[src/rtl/multi_cycle_control_unit_pkg.sv]
// Shared definitions for the multi-cycle control unit: opcodes, FSM states,
// ALU operation codes, PC source selects and the decoded control word.
package multi_cycle_control_unit_pkg;

    localparam int OPW = 6;
    localparam int STW = 3;

    typedef enum logic [STW-1:0] {
        ST_IF   = 3'b000,
        ST_ID   = 3'b001,
        ST_EXE  = 3'b010,
        ST_MEM  = 3'b011,
        ST_WB   = 3'b100,
        ST_HALT = 3'b111
    } stateT;

    localparam logic [OPW-1:0] OP_ADD   = 6'b000000;
    localparam logic [OPW-1:0] OP_SUB   = 6'b000001;
    localparam logic [OPW-1:0] OP_ADDIU = 6'b000010;
    localparam logic [OPW-1:0] OP_AND   = 6'b010000;
    localparam logic [OPW-1:0] OP_ANDI  = 6'b010001;
    localparam logic [OPW-1:0] OP_ORI   = 6'b010010;
    localparam logic [OPW-1:0] OP_SLT   = 6'b011000;
    localparam logic [OPW-1:0] OP_SLTI  = 6'b011001;
    localparam logic [OPW-1:0] OP_SLL   = 6'b011100;
    localparam logic [OPW-1:0] OP_SW    = 6'b110000;
    localparam logic [OPW-1:0] OP_LW    = 6'b110001;
    localparam logic [OPW-1:0] OP_BEQ   = 6'b110100;
    localparam logic [OPW-1:0] OP_BNE   = 6'b110101;
    localparam logic [OPW-1:0] OP_BLTZ  = 6'b110110;
    localparam logic [OPW-1:0] OP_J     = 6'b111000;
    localparam logic [OPW-1:0] OP_JR    = 6'b111001;
    localparam logic [OPW-1:0] OP_JAL   = 6'b111010;
    localparam logic [OPW-1:0] OP_HALT  = 6'b111111;
    // Unassigned code used as the reset value of the opcode latch
    localparam logic [OPW-1:0] OP_NOP   = 6'b100000;

    localparam logic [2:0] ALU_ADD = 3'b000;
    localparam logic [2:0] ALU_SUB = 3'b001;
    localparam logic [2:0] ALU_SLT = 3'b010;
    localparam logic [2:0] ALU_AND = 3'b011;
    localparam logic [2:0] ALU_OR  = 3'b100;
    localparam logic [2:0] ALU_SLL = 3'b101;

    localparam logic [1:0] PC_SEQ    = 2'b00;
    localparam logic [1:0] PC_BRANCH = 2'b01;
    localparam logic [1:0] PC_JR     = 2'b10;
    localparam logic [1:0] PC_JUMP   = 2'b11;

    localparam logic [1:0] DST_RA = 2'b00;
    localparam logic [1:0] DST_RT = 2'b01;
    localparam logic [1:0] DST_RD = 2'b10;

    typedef struct packed {
        logic       pcWre;
        logic       irWre;
        logic       insMemRW;
        logic       regWre;
        logic [1:0] regDst;
        logic       wrRegDSrc;
        logic       dbDataSrc;
        logic       aluSrcA;
        logic       aluSrcB;
        logic       extSel;
        logic [2:0] aluOp;
        logic       mRD;
        logic       mWR;
        logic [1:0] pcSrc;
    } ctrlWordT;

    function automatic logic isKnownOp(input logic [OPW-1:0] op);
        case (op)
            OP_ADD, OP_SUB, OP_ADDIU, OP_AND, OP_ANDI, OP_ORI, OP_SLT, OP_SLTI,
            OP_SLL, OP_SW, OP_LW, OP_BEQ, OP_BNE, OP_BLTZ, OP_J, OP_JR,
            OP_JAL, OP_HALT: return 1'b1;
            default:         return 1'b0;
        endcase
    endfunction

    // Instructions whose whole job is done in ID (jumps and anything unrecognised)
    function automatic logic endsInId(input logic [OPW-1:0] op);
        return (op == OP_J) || (op == OP_JR) || (op == OP_JAL) || !isKnownOp(op);
    endfunction

    function automatic logic isBranch(input logic [OPW-1:0] op);
        return (op == OP_BEQ) || (op == OP_BNE) || (op == OP_BLTZ);
    endfunction

    function automatic logic usesImm(input logic [OPW-1:0] op);
        return (op == OP_ADDIU) || (op == OP_ANDI) || (op == OP_ORI) ||
               (op == OP_SLTI) || (op == OP_LW) || (op == OP_SW);
    endfunction

    // Branch offsets are sign-extended too, since the target adder uses the extender output
    function automatic logic signExtends(input logic [OPW-1:0] op);
        return (op == OP_ADDIU) || (op == OP_SLTI) || (op == OP_LW) ||
               (op == OP_SW) || isBranch(op);
    endfunction

    // Branches compare through a subtract; bltz relies on rt being $0
    function automatic logic [2:0] aluOpFor(input logic [OPW-1:0] op);
        case (op)
            OP_SUB, OP_BEQ, OP_BNE, OP_BLTZ: return ALU_SUB;
            OP_AND, OP_ANDI:                 return ALU_AND;
            OP_ORI:                          return ALU_OR;
            OP_SLT, OP_SLTI:                 return ALU_SLT;
            OP_SLL:                          return ALU_SLL;
            default:                         return ALU_ADD;
        endcase
    endfunction

endpackage

[src/rtl/multi_cycle_control_unit_decode.sv]
// Combinational control-word decoder: FSM state, opcode and ALU flags in,
// every datapath enable and mux select out. ID decodes the live opcode
// because the latch only captures it at the end of that cycle.
module ControlDecode
    import multi_cycle_control_unit_pkg::*;
(
    input  stateT          state,
    input  logic [OPW-1:0] liveOp,
    input  logic [OPW-1:0] latchedOp,
    input  logic           zero,
    input  logic           sign,
    output ctrlWordT       ctrl
);

    logic [OPW-1:0] op;
    logic           branchTaken;

    // Build the control word for the current state, all fields zero unless used
    always_comb begin
        ctrl        = '0;
        op          = (state == ST_ID) ? liveOp : latchedOp;
        branchTaken = ((op == OP_BEQ) && zero) || ((op == OP_BNE) && !zero) ||
                      ((op == OP_BLTZ) && sign);
        case (state)
            ST_IF: begin
                ctrl.irWre    = 1'b1;
                ctrl.insMemRW = 1'b1;
            end
            ST_ID: begin
                if (endsInId(op)) begin
                    ctrl.pcWre = 1'b1;
                end
                if ((op == OP_J) || (op == OP_JAL)) begin
                    ctrl.pcSrc = PC_JUMP;
                end
                if (op == OP_JR) begin
                    ctrl.pcSrc = PC_JR;
                end
                if (op == OP_JAL) begin
                    ctrl.regWre    = 1'b1;
                    ctrl.regDst    = DST_RA;
                    ctrl.wrRegDSrc = 1'b0;
                end
            end
            ST_EXE: begin
                ctrl.aluOp   = aluOpFor(op);
                ctrl.aluSrcA = (op == OP_SLL);
                ctrl.aluSrcB = usesImm(op);
                ctrl.extSel  = signExtends(op);
                if (isBranch(op)) begin
                    ctrl.pcWre = 1'b1;
                    ctrl.pcSrc = branchTaken ? PC_BRANCH : PC_SEQ;
                end
            end
            ST_MEM: begin
                if (op == OP_SW) begin
                    ctrl.mWR   = 1'b1;
                    ctrl.pcWre = 1'b1;
                end
                if (op == OP_LW) begin
                    ctrl.mRD = 1'b1;
                end
            end
            ST_WB: begin
                ctrl.pcWre     = 1'b1;
                ctrl.regWre    = 1'b1;
                ctrl.wrRegDSrc = 1'b1;
                ctrl.regDst    = usesImm(op) ? DST_RT : DST_RD;
                if (op == OP_LW) begin
                    ctrl.mRD       = 1'b1;
                    ctrl.dbDataSrc = 1'b1;
                end
            end
            default: begin
                ctrl = '0;
            end
        endcase
    end

endmodule

[src/rtl/multi_cycle_control_unit.sv]
// Multi-cycle CPU control unit: state register, opcode latch and next-state
// logic, with the control word produced by ControlDecode. Write/read enables
// are masked while reset is held so an aborted instruction touches nothing.
module multi_cycle_control_unit
    import multi_cycle_control_unit_pkg::*;
(
    input  logic           CLK,
    input  logic           Reset,
    input  logic [OPW-1:0] opcode,
    input  logic           zero,
    input  logic           sign,
    output logic           PCWre,
    output logic           IRWre,
    output logic           InsMemRW,
    output logic           RegWre,
    output logic [1:0]     RegDst,
    output logic           WrRegDSrc,
    output logic           DBDataSrc,
    output logic           ALUSrcA,
    output logic           ALUSrcB,
    output logic           ExtSel,
    output logic [2:0]     ALUOp,
    output logic           mRD,
    output logic           mWR,
    output logic [1:0]     PCSrc,
    output logic [STW-1:0] state
);

    stateT          currentState;
    logic [OPW-1:0] latchedOp;
    ctrlWordT       ctrl;

    // Advance the instruction FSM and capture the opcode during ID
    always_ff @(posedge CLK) begin
        if (!Reset) begin
            currentState <= ST_IF;
            latchedOp    <= OP_NOP;
        end else begin
            case (currentState)
                ST_IF: begin
                    currentState <= ST_ID;
                end
                ST_ID: begin
                    latchedOp <= opcode;
                    if (opcode == OP_HALT) begin
                        currentState <= ST_HALT;
                    end else if (endsInId(opcode)) begin
                        currentState <= ST_IF;
                    end else begin
                        currentState <= ST_EXE;
                    end
                end
                ST_EXE: begin
                    if (isBranch(latchedOp)) begin
                        currentState <= ST_IF;
                    end else if ((latchedOp == OP_LW) || (latchedOp == OP_SW)) begin
                        currentState <= ST_MEM;
                    end else begin
                        currentState <= ST_WB;
                    end
                end
                ST_MEM: begin
                    currentState <= (latchedOp == OP_LW) ? ST_WB : ST_IF;
                end
                ST_WB: begin
                    currentState <= ST_IF;
                end
                ST_HALT: begin
                    currentState <= ST_HALT;
                end
                default: begin
                    currentState <= ST_IF;
                end
            endcase
        end
    end

    ControlDecode decode (
        .state     (currentState),
        .liveOp    (opcode),
        .latchedOp (latchedOp),
        .zero      (zero),
        .sign      (sign),
        .ctrl      (ctrl)
    );

    assign PCWre     = ctrl.pcWre    & Reset;
    assign IRWre     = ctrl.irWre    & Reset;
    assign InsMemRW  = ctrl.insMemRW & Reset;
    assign RegWre    = ctrl.regWre   & Reset;
    assign mRD       = ctrl.mRD      & Reset;
    assign mWR       = ctrl.mWR      & Reset;
    assign RegDst    = ctrl.regDst;
    assign WrRegDSrc = ctrl.wrRegDSrc;
    assign DBDataSrc = ctrl.dbDataSrc;
    assign ALUSrcA   = ctrl.aluSrcA;
    assign ALUSrcB   = ctrl.aluSrcB;
    assign ExtSel    = ctrl.extSel;
    assign ALUOp     = ctrl.aluOp;
    assign PCSrc     = ctrl.pcSrc;
    assign state     = currentState;

endmodule
[config.mk]
export PLATFORM = ihp-sg13g2
export DESIGN_NAME = multi_cycle_control_unit
export DESIGN_NICKNAME = d
export VERILOG_FILES = /design/src/rtl/multi_cycle_control_unit_pkg.sv /design/src/rtl/multi_cycle_control_unit_decode.sv /design/src/rtl/multi_cycle_control_unit.sv
export SDC_FILE = /design/constraint.sdc
export NUM_CORES = 1
export LEC_CHECK = 0
export BUFFER_PORTS_ARGS = -buffer_cell sg13g2_buf_2
export CAP_MARGIN = 5
export CORE_MARGIN = 24
export CORE_UTILIZATION = 50
export DETAILED_ROUTE_END_ITERATION = 7
export PLACE_DENSITY = 0.75
export SYNTH_ARGS = -nofsm -noshare
export SYNTH_HDL_FRONTEND = slang
export SYNTH_SLANG_ARGS = --single-unit
[constraint.sdc]
create_clock -name CLK -period 1.3 [get_ports CLK]
set_input_delay 0.13 -clock CLK [delete_from_list [all_inputs] [get_ports CLK]]
set_output_delay 0.13 -clock CLK [all_outputs]
set_load 0.02 [all_outputs]
==> metrics.cfg <==
[synth]
synth_common_cells=21 x nor2_1, 14 x a21oi_1, 14 x nand2_1
yosysSeqAreaShare=0.2244
post-synth-top-area-cell=dfrbpq_1
synth_cell_types=30
syn_area_um2=1965
synth_area_leaders=dfrbpq_1 22%, nor2_1 7.8%, a21oi_1 6.5%
synth_seq_cells=9
ys_warn_count=1
synth_most_common_cell=nor2_1
syn_inst=168
synth-main-ff-cell=dfrbpq_1
synth.top_cell.area_share=0.2244
avgSynthCellArea_um2=11.70

[grt]
grt.total_usage=0.06521
grt_pass1_wl_um=9072
grt-ovfl-total=0
grt_pass1_vias=1443
antenna_found_initial=0
grt_max_degree=9

[floorplan]
die_w_um=110.7
fp.dieArea_um2=12250
dieHeight_um=110.7
ioPinCount=31
initial_core_util=0.5554
core-area_um2=3538
rows=15
taps=0

[setup_path]
cp.required_ps=1170
cp-start-kind=flop
reg2reg_from=latchedOp[2]
arrival_ps=1340
cp_common_cell=nor2b_2
path_cells=nor2b_2 -> nor2b_2 -> mux2_2 -> o21ai_1 -> nor3_1 -> or3_1 -> buf_8
cp_max_fo=4
crit_slowest_cell=mux2_2
worstSetupPathType=reg -> out
critPathCaptureType=output port
rr_worst_depth=7
cp.buffers_inverters=1
ff2ff_setup_slack_ps=220
timing.rr.end=state[2]
slowest_delay_ps=230
cp_top_family=simple AND/OR/NAND/NOR gates

[run_status]
violations=negative setup slack
status=finished with violations

[sta]
relSlewSlack=0.9103
fin_crit_ps=1470
rsz0062_at_grt=true
worst_slew_pin_slew_ps=224.8
fmax_ghz=0.6804
drv_fanout=0
hold_viol_final=0
finalCritPeriodShare=1.131
fin_skew_ps=4.354
slew_violations=0
setup_ws_ps=-169.8
setup_violations=9

[flow_run]
maxCapViolations=0

[detailed_routing]
drc=0
ant_nets=0
first_pass_iters=4
num_vias=1522
routed_wl_um=5967
vias_per_cell=6.477
drt-initial-drc-count=185
wl_per_cell_um=25.39

[cells_and_area]
finalInstanceArea_um2=2747
drive_gt1_frac=0.2766
fin_nets=246
syn_to_final_growth_pct=39.80
n_fill_cell=172
instances_no_fill=235
antenna_cells=0

[placed_design]
dp_hpwl_um=4422
gp_congestion=0.5429
placed_cell_area_um2=2357
dpl.cell_count=219
portBuffers=30

[power]
clockPowerShare=0.137
p_int_uw=600.8
swShare=0.3017
power.density_nw_per_um2=313.2
p_leak_uw=0.06882
finalPower_uw=860.4
peakVddDrop_v=0.004101
seq_power_share=0.476
p_comb_frac=0.387
p_sw_uw=259.6

[clock_network]
clockBufferDepth=2
clock_sinks=9
worstSkewPairLatency_ps=170
path_clk_slew_ps=60
root_buffer=buf_2
cts.htree.levels=1
cts_tree=done
cts_buffers=3

[min_path]
hp-start=Reset
hp-class=in -> reg
min_to=latchedOp[4]
holdPathStages=2

-- per-layer routing --
layer / track usage / wire length (um) / up-vias
Metal1: - / - / 716
Metal2: 0.1605 / 2681 / 691
Metal3: 0.1023 / 2643 / 115
Metal4: 0.005376 / 642 / 0
Metal5: 0 / 0 / -
-- worst max path at each step --
stage / startpoint / slack [ps] / to / depth (start not counted)
global placement: state[0] / 80 / PCWre / 8
finish: state[0] / -170 / ALUOp[0] / 7
global route: state[0] / -290 / ALUOp[0] / 7
floorplan: state[0] / 40 / PCSrc[0] / 7
detailed placement: state[0] / 6 / PCWre / 9
CTS: state[0] / -130 / PCSrc[0] / 7
-- timing repair --
item	4_1_cts	5_1_grt
setup endpoints to repair	9	12
hold buffers	0	0
pin swaps	7	12
hold endpoints to repair	0	0
setup buffers	9	5
resized for setup	16	14
-- power by group through the flow --
| stage | sequential, uW | clock, uW | combinational (uW) |
|---|---|---|---|
| after floorplan | 418 | 0 | 176 |
| after global placement | 416 | 0 | 244 |
| after detailed placement | 416 | 0 | 250 |
| after CTS | 410 | 118 | 301 |
| after global routing | 412 | 131 | 359 |
| final | 410 | 118 | 333 |
-- through the flow --
step | setup TNS (ps) | util | hold slack, ps | worst slack, ps
after floorplan | 0 | - | 257.0 | 36.85
after global placement | 0 | 0.6662 | 328.1 | 78.85
after detailed placement | 0 | 0.6662 | 335.5 | 6.234
after CTS | -888.7 | 0.7379 | 158.6 | -132.2
after global routing | -2095 | 0.7764 | 160.5 | -286.0
final | -1058 | 0.7764 | 155.3 | -169.8
-- worst register-to-register path, stage delays in order, from the launching register on --
cell,delay (ps)
dfrbpq_1,260
nor2_1,80
and3_1,150
buf_1,100
nand3_1,90
a21oi_1,100
o21ai_1,80
a21oi_1,90
-- flip-flops by register name, indices dropped and copies added (netlist names) --
register   flops
latchedOp      6
state          3
-- cells by family (layout without fill, tap and decap cells) --
kind of cell / count (synthesis) / in the layout / share of synthesized area
simple gates: 94 / 94 / 0.4294
compound gates: 37 / 37 / 0.1929
buf+inv: 20 / 79 / 0.08218
flops: 9 / 9 / 0.2244
mux: 7 / 7 / 0.06741
other cells: 1 / 9 / 0.003694
-- area by class of cell --
cell class,instances,area [um^2],share of cell area
clock buffers,3,27.22,0.009908
repair buffers,65,705.8,0.2569
multi-input cells,138,1446,0.5264
inverters,10,54.43,0.01982
clock inverters,1,5.443,0.001982
flip-flops and latches,9,442.7,0.1612
tie cells,9,65.32,0.02378
-- placed cells by master, fill, tap and decap left out, types with 4 or more instances in the layout --
master    count
a21o_1        5
a21oi_1       8
a21oi_2       6
and2_1       10
buf_1        28
buf_2        30
buf_8         9
dfrbpq_1      8
inv_1        11
mux2_2        4
nand2_1      14
nand2b_1      6
nand3_1      11
nand4_1       6
nor2_1       19
nor2b_1       4
nor2b_2       4
nor3_2        4
o21ai_1      11
tiehi         9
Note: power is estimated with default switching activity, not from simulation.
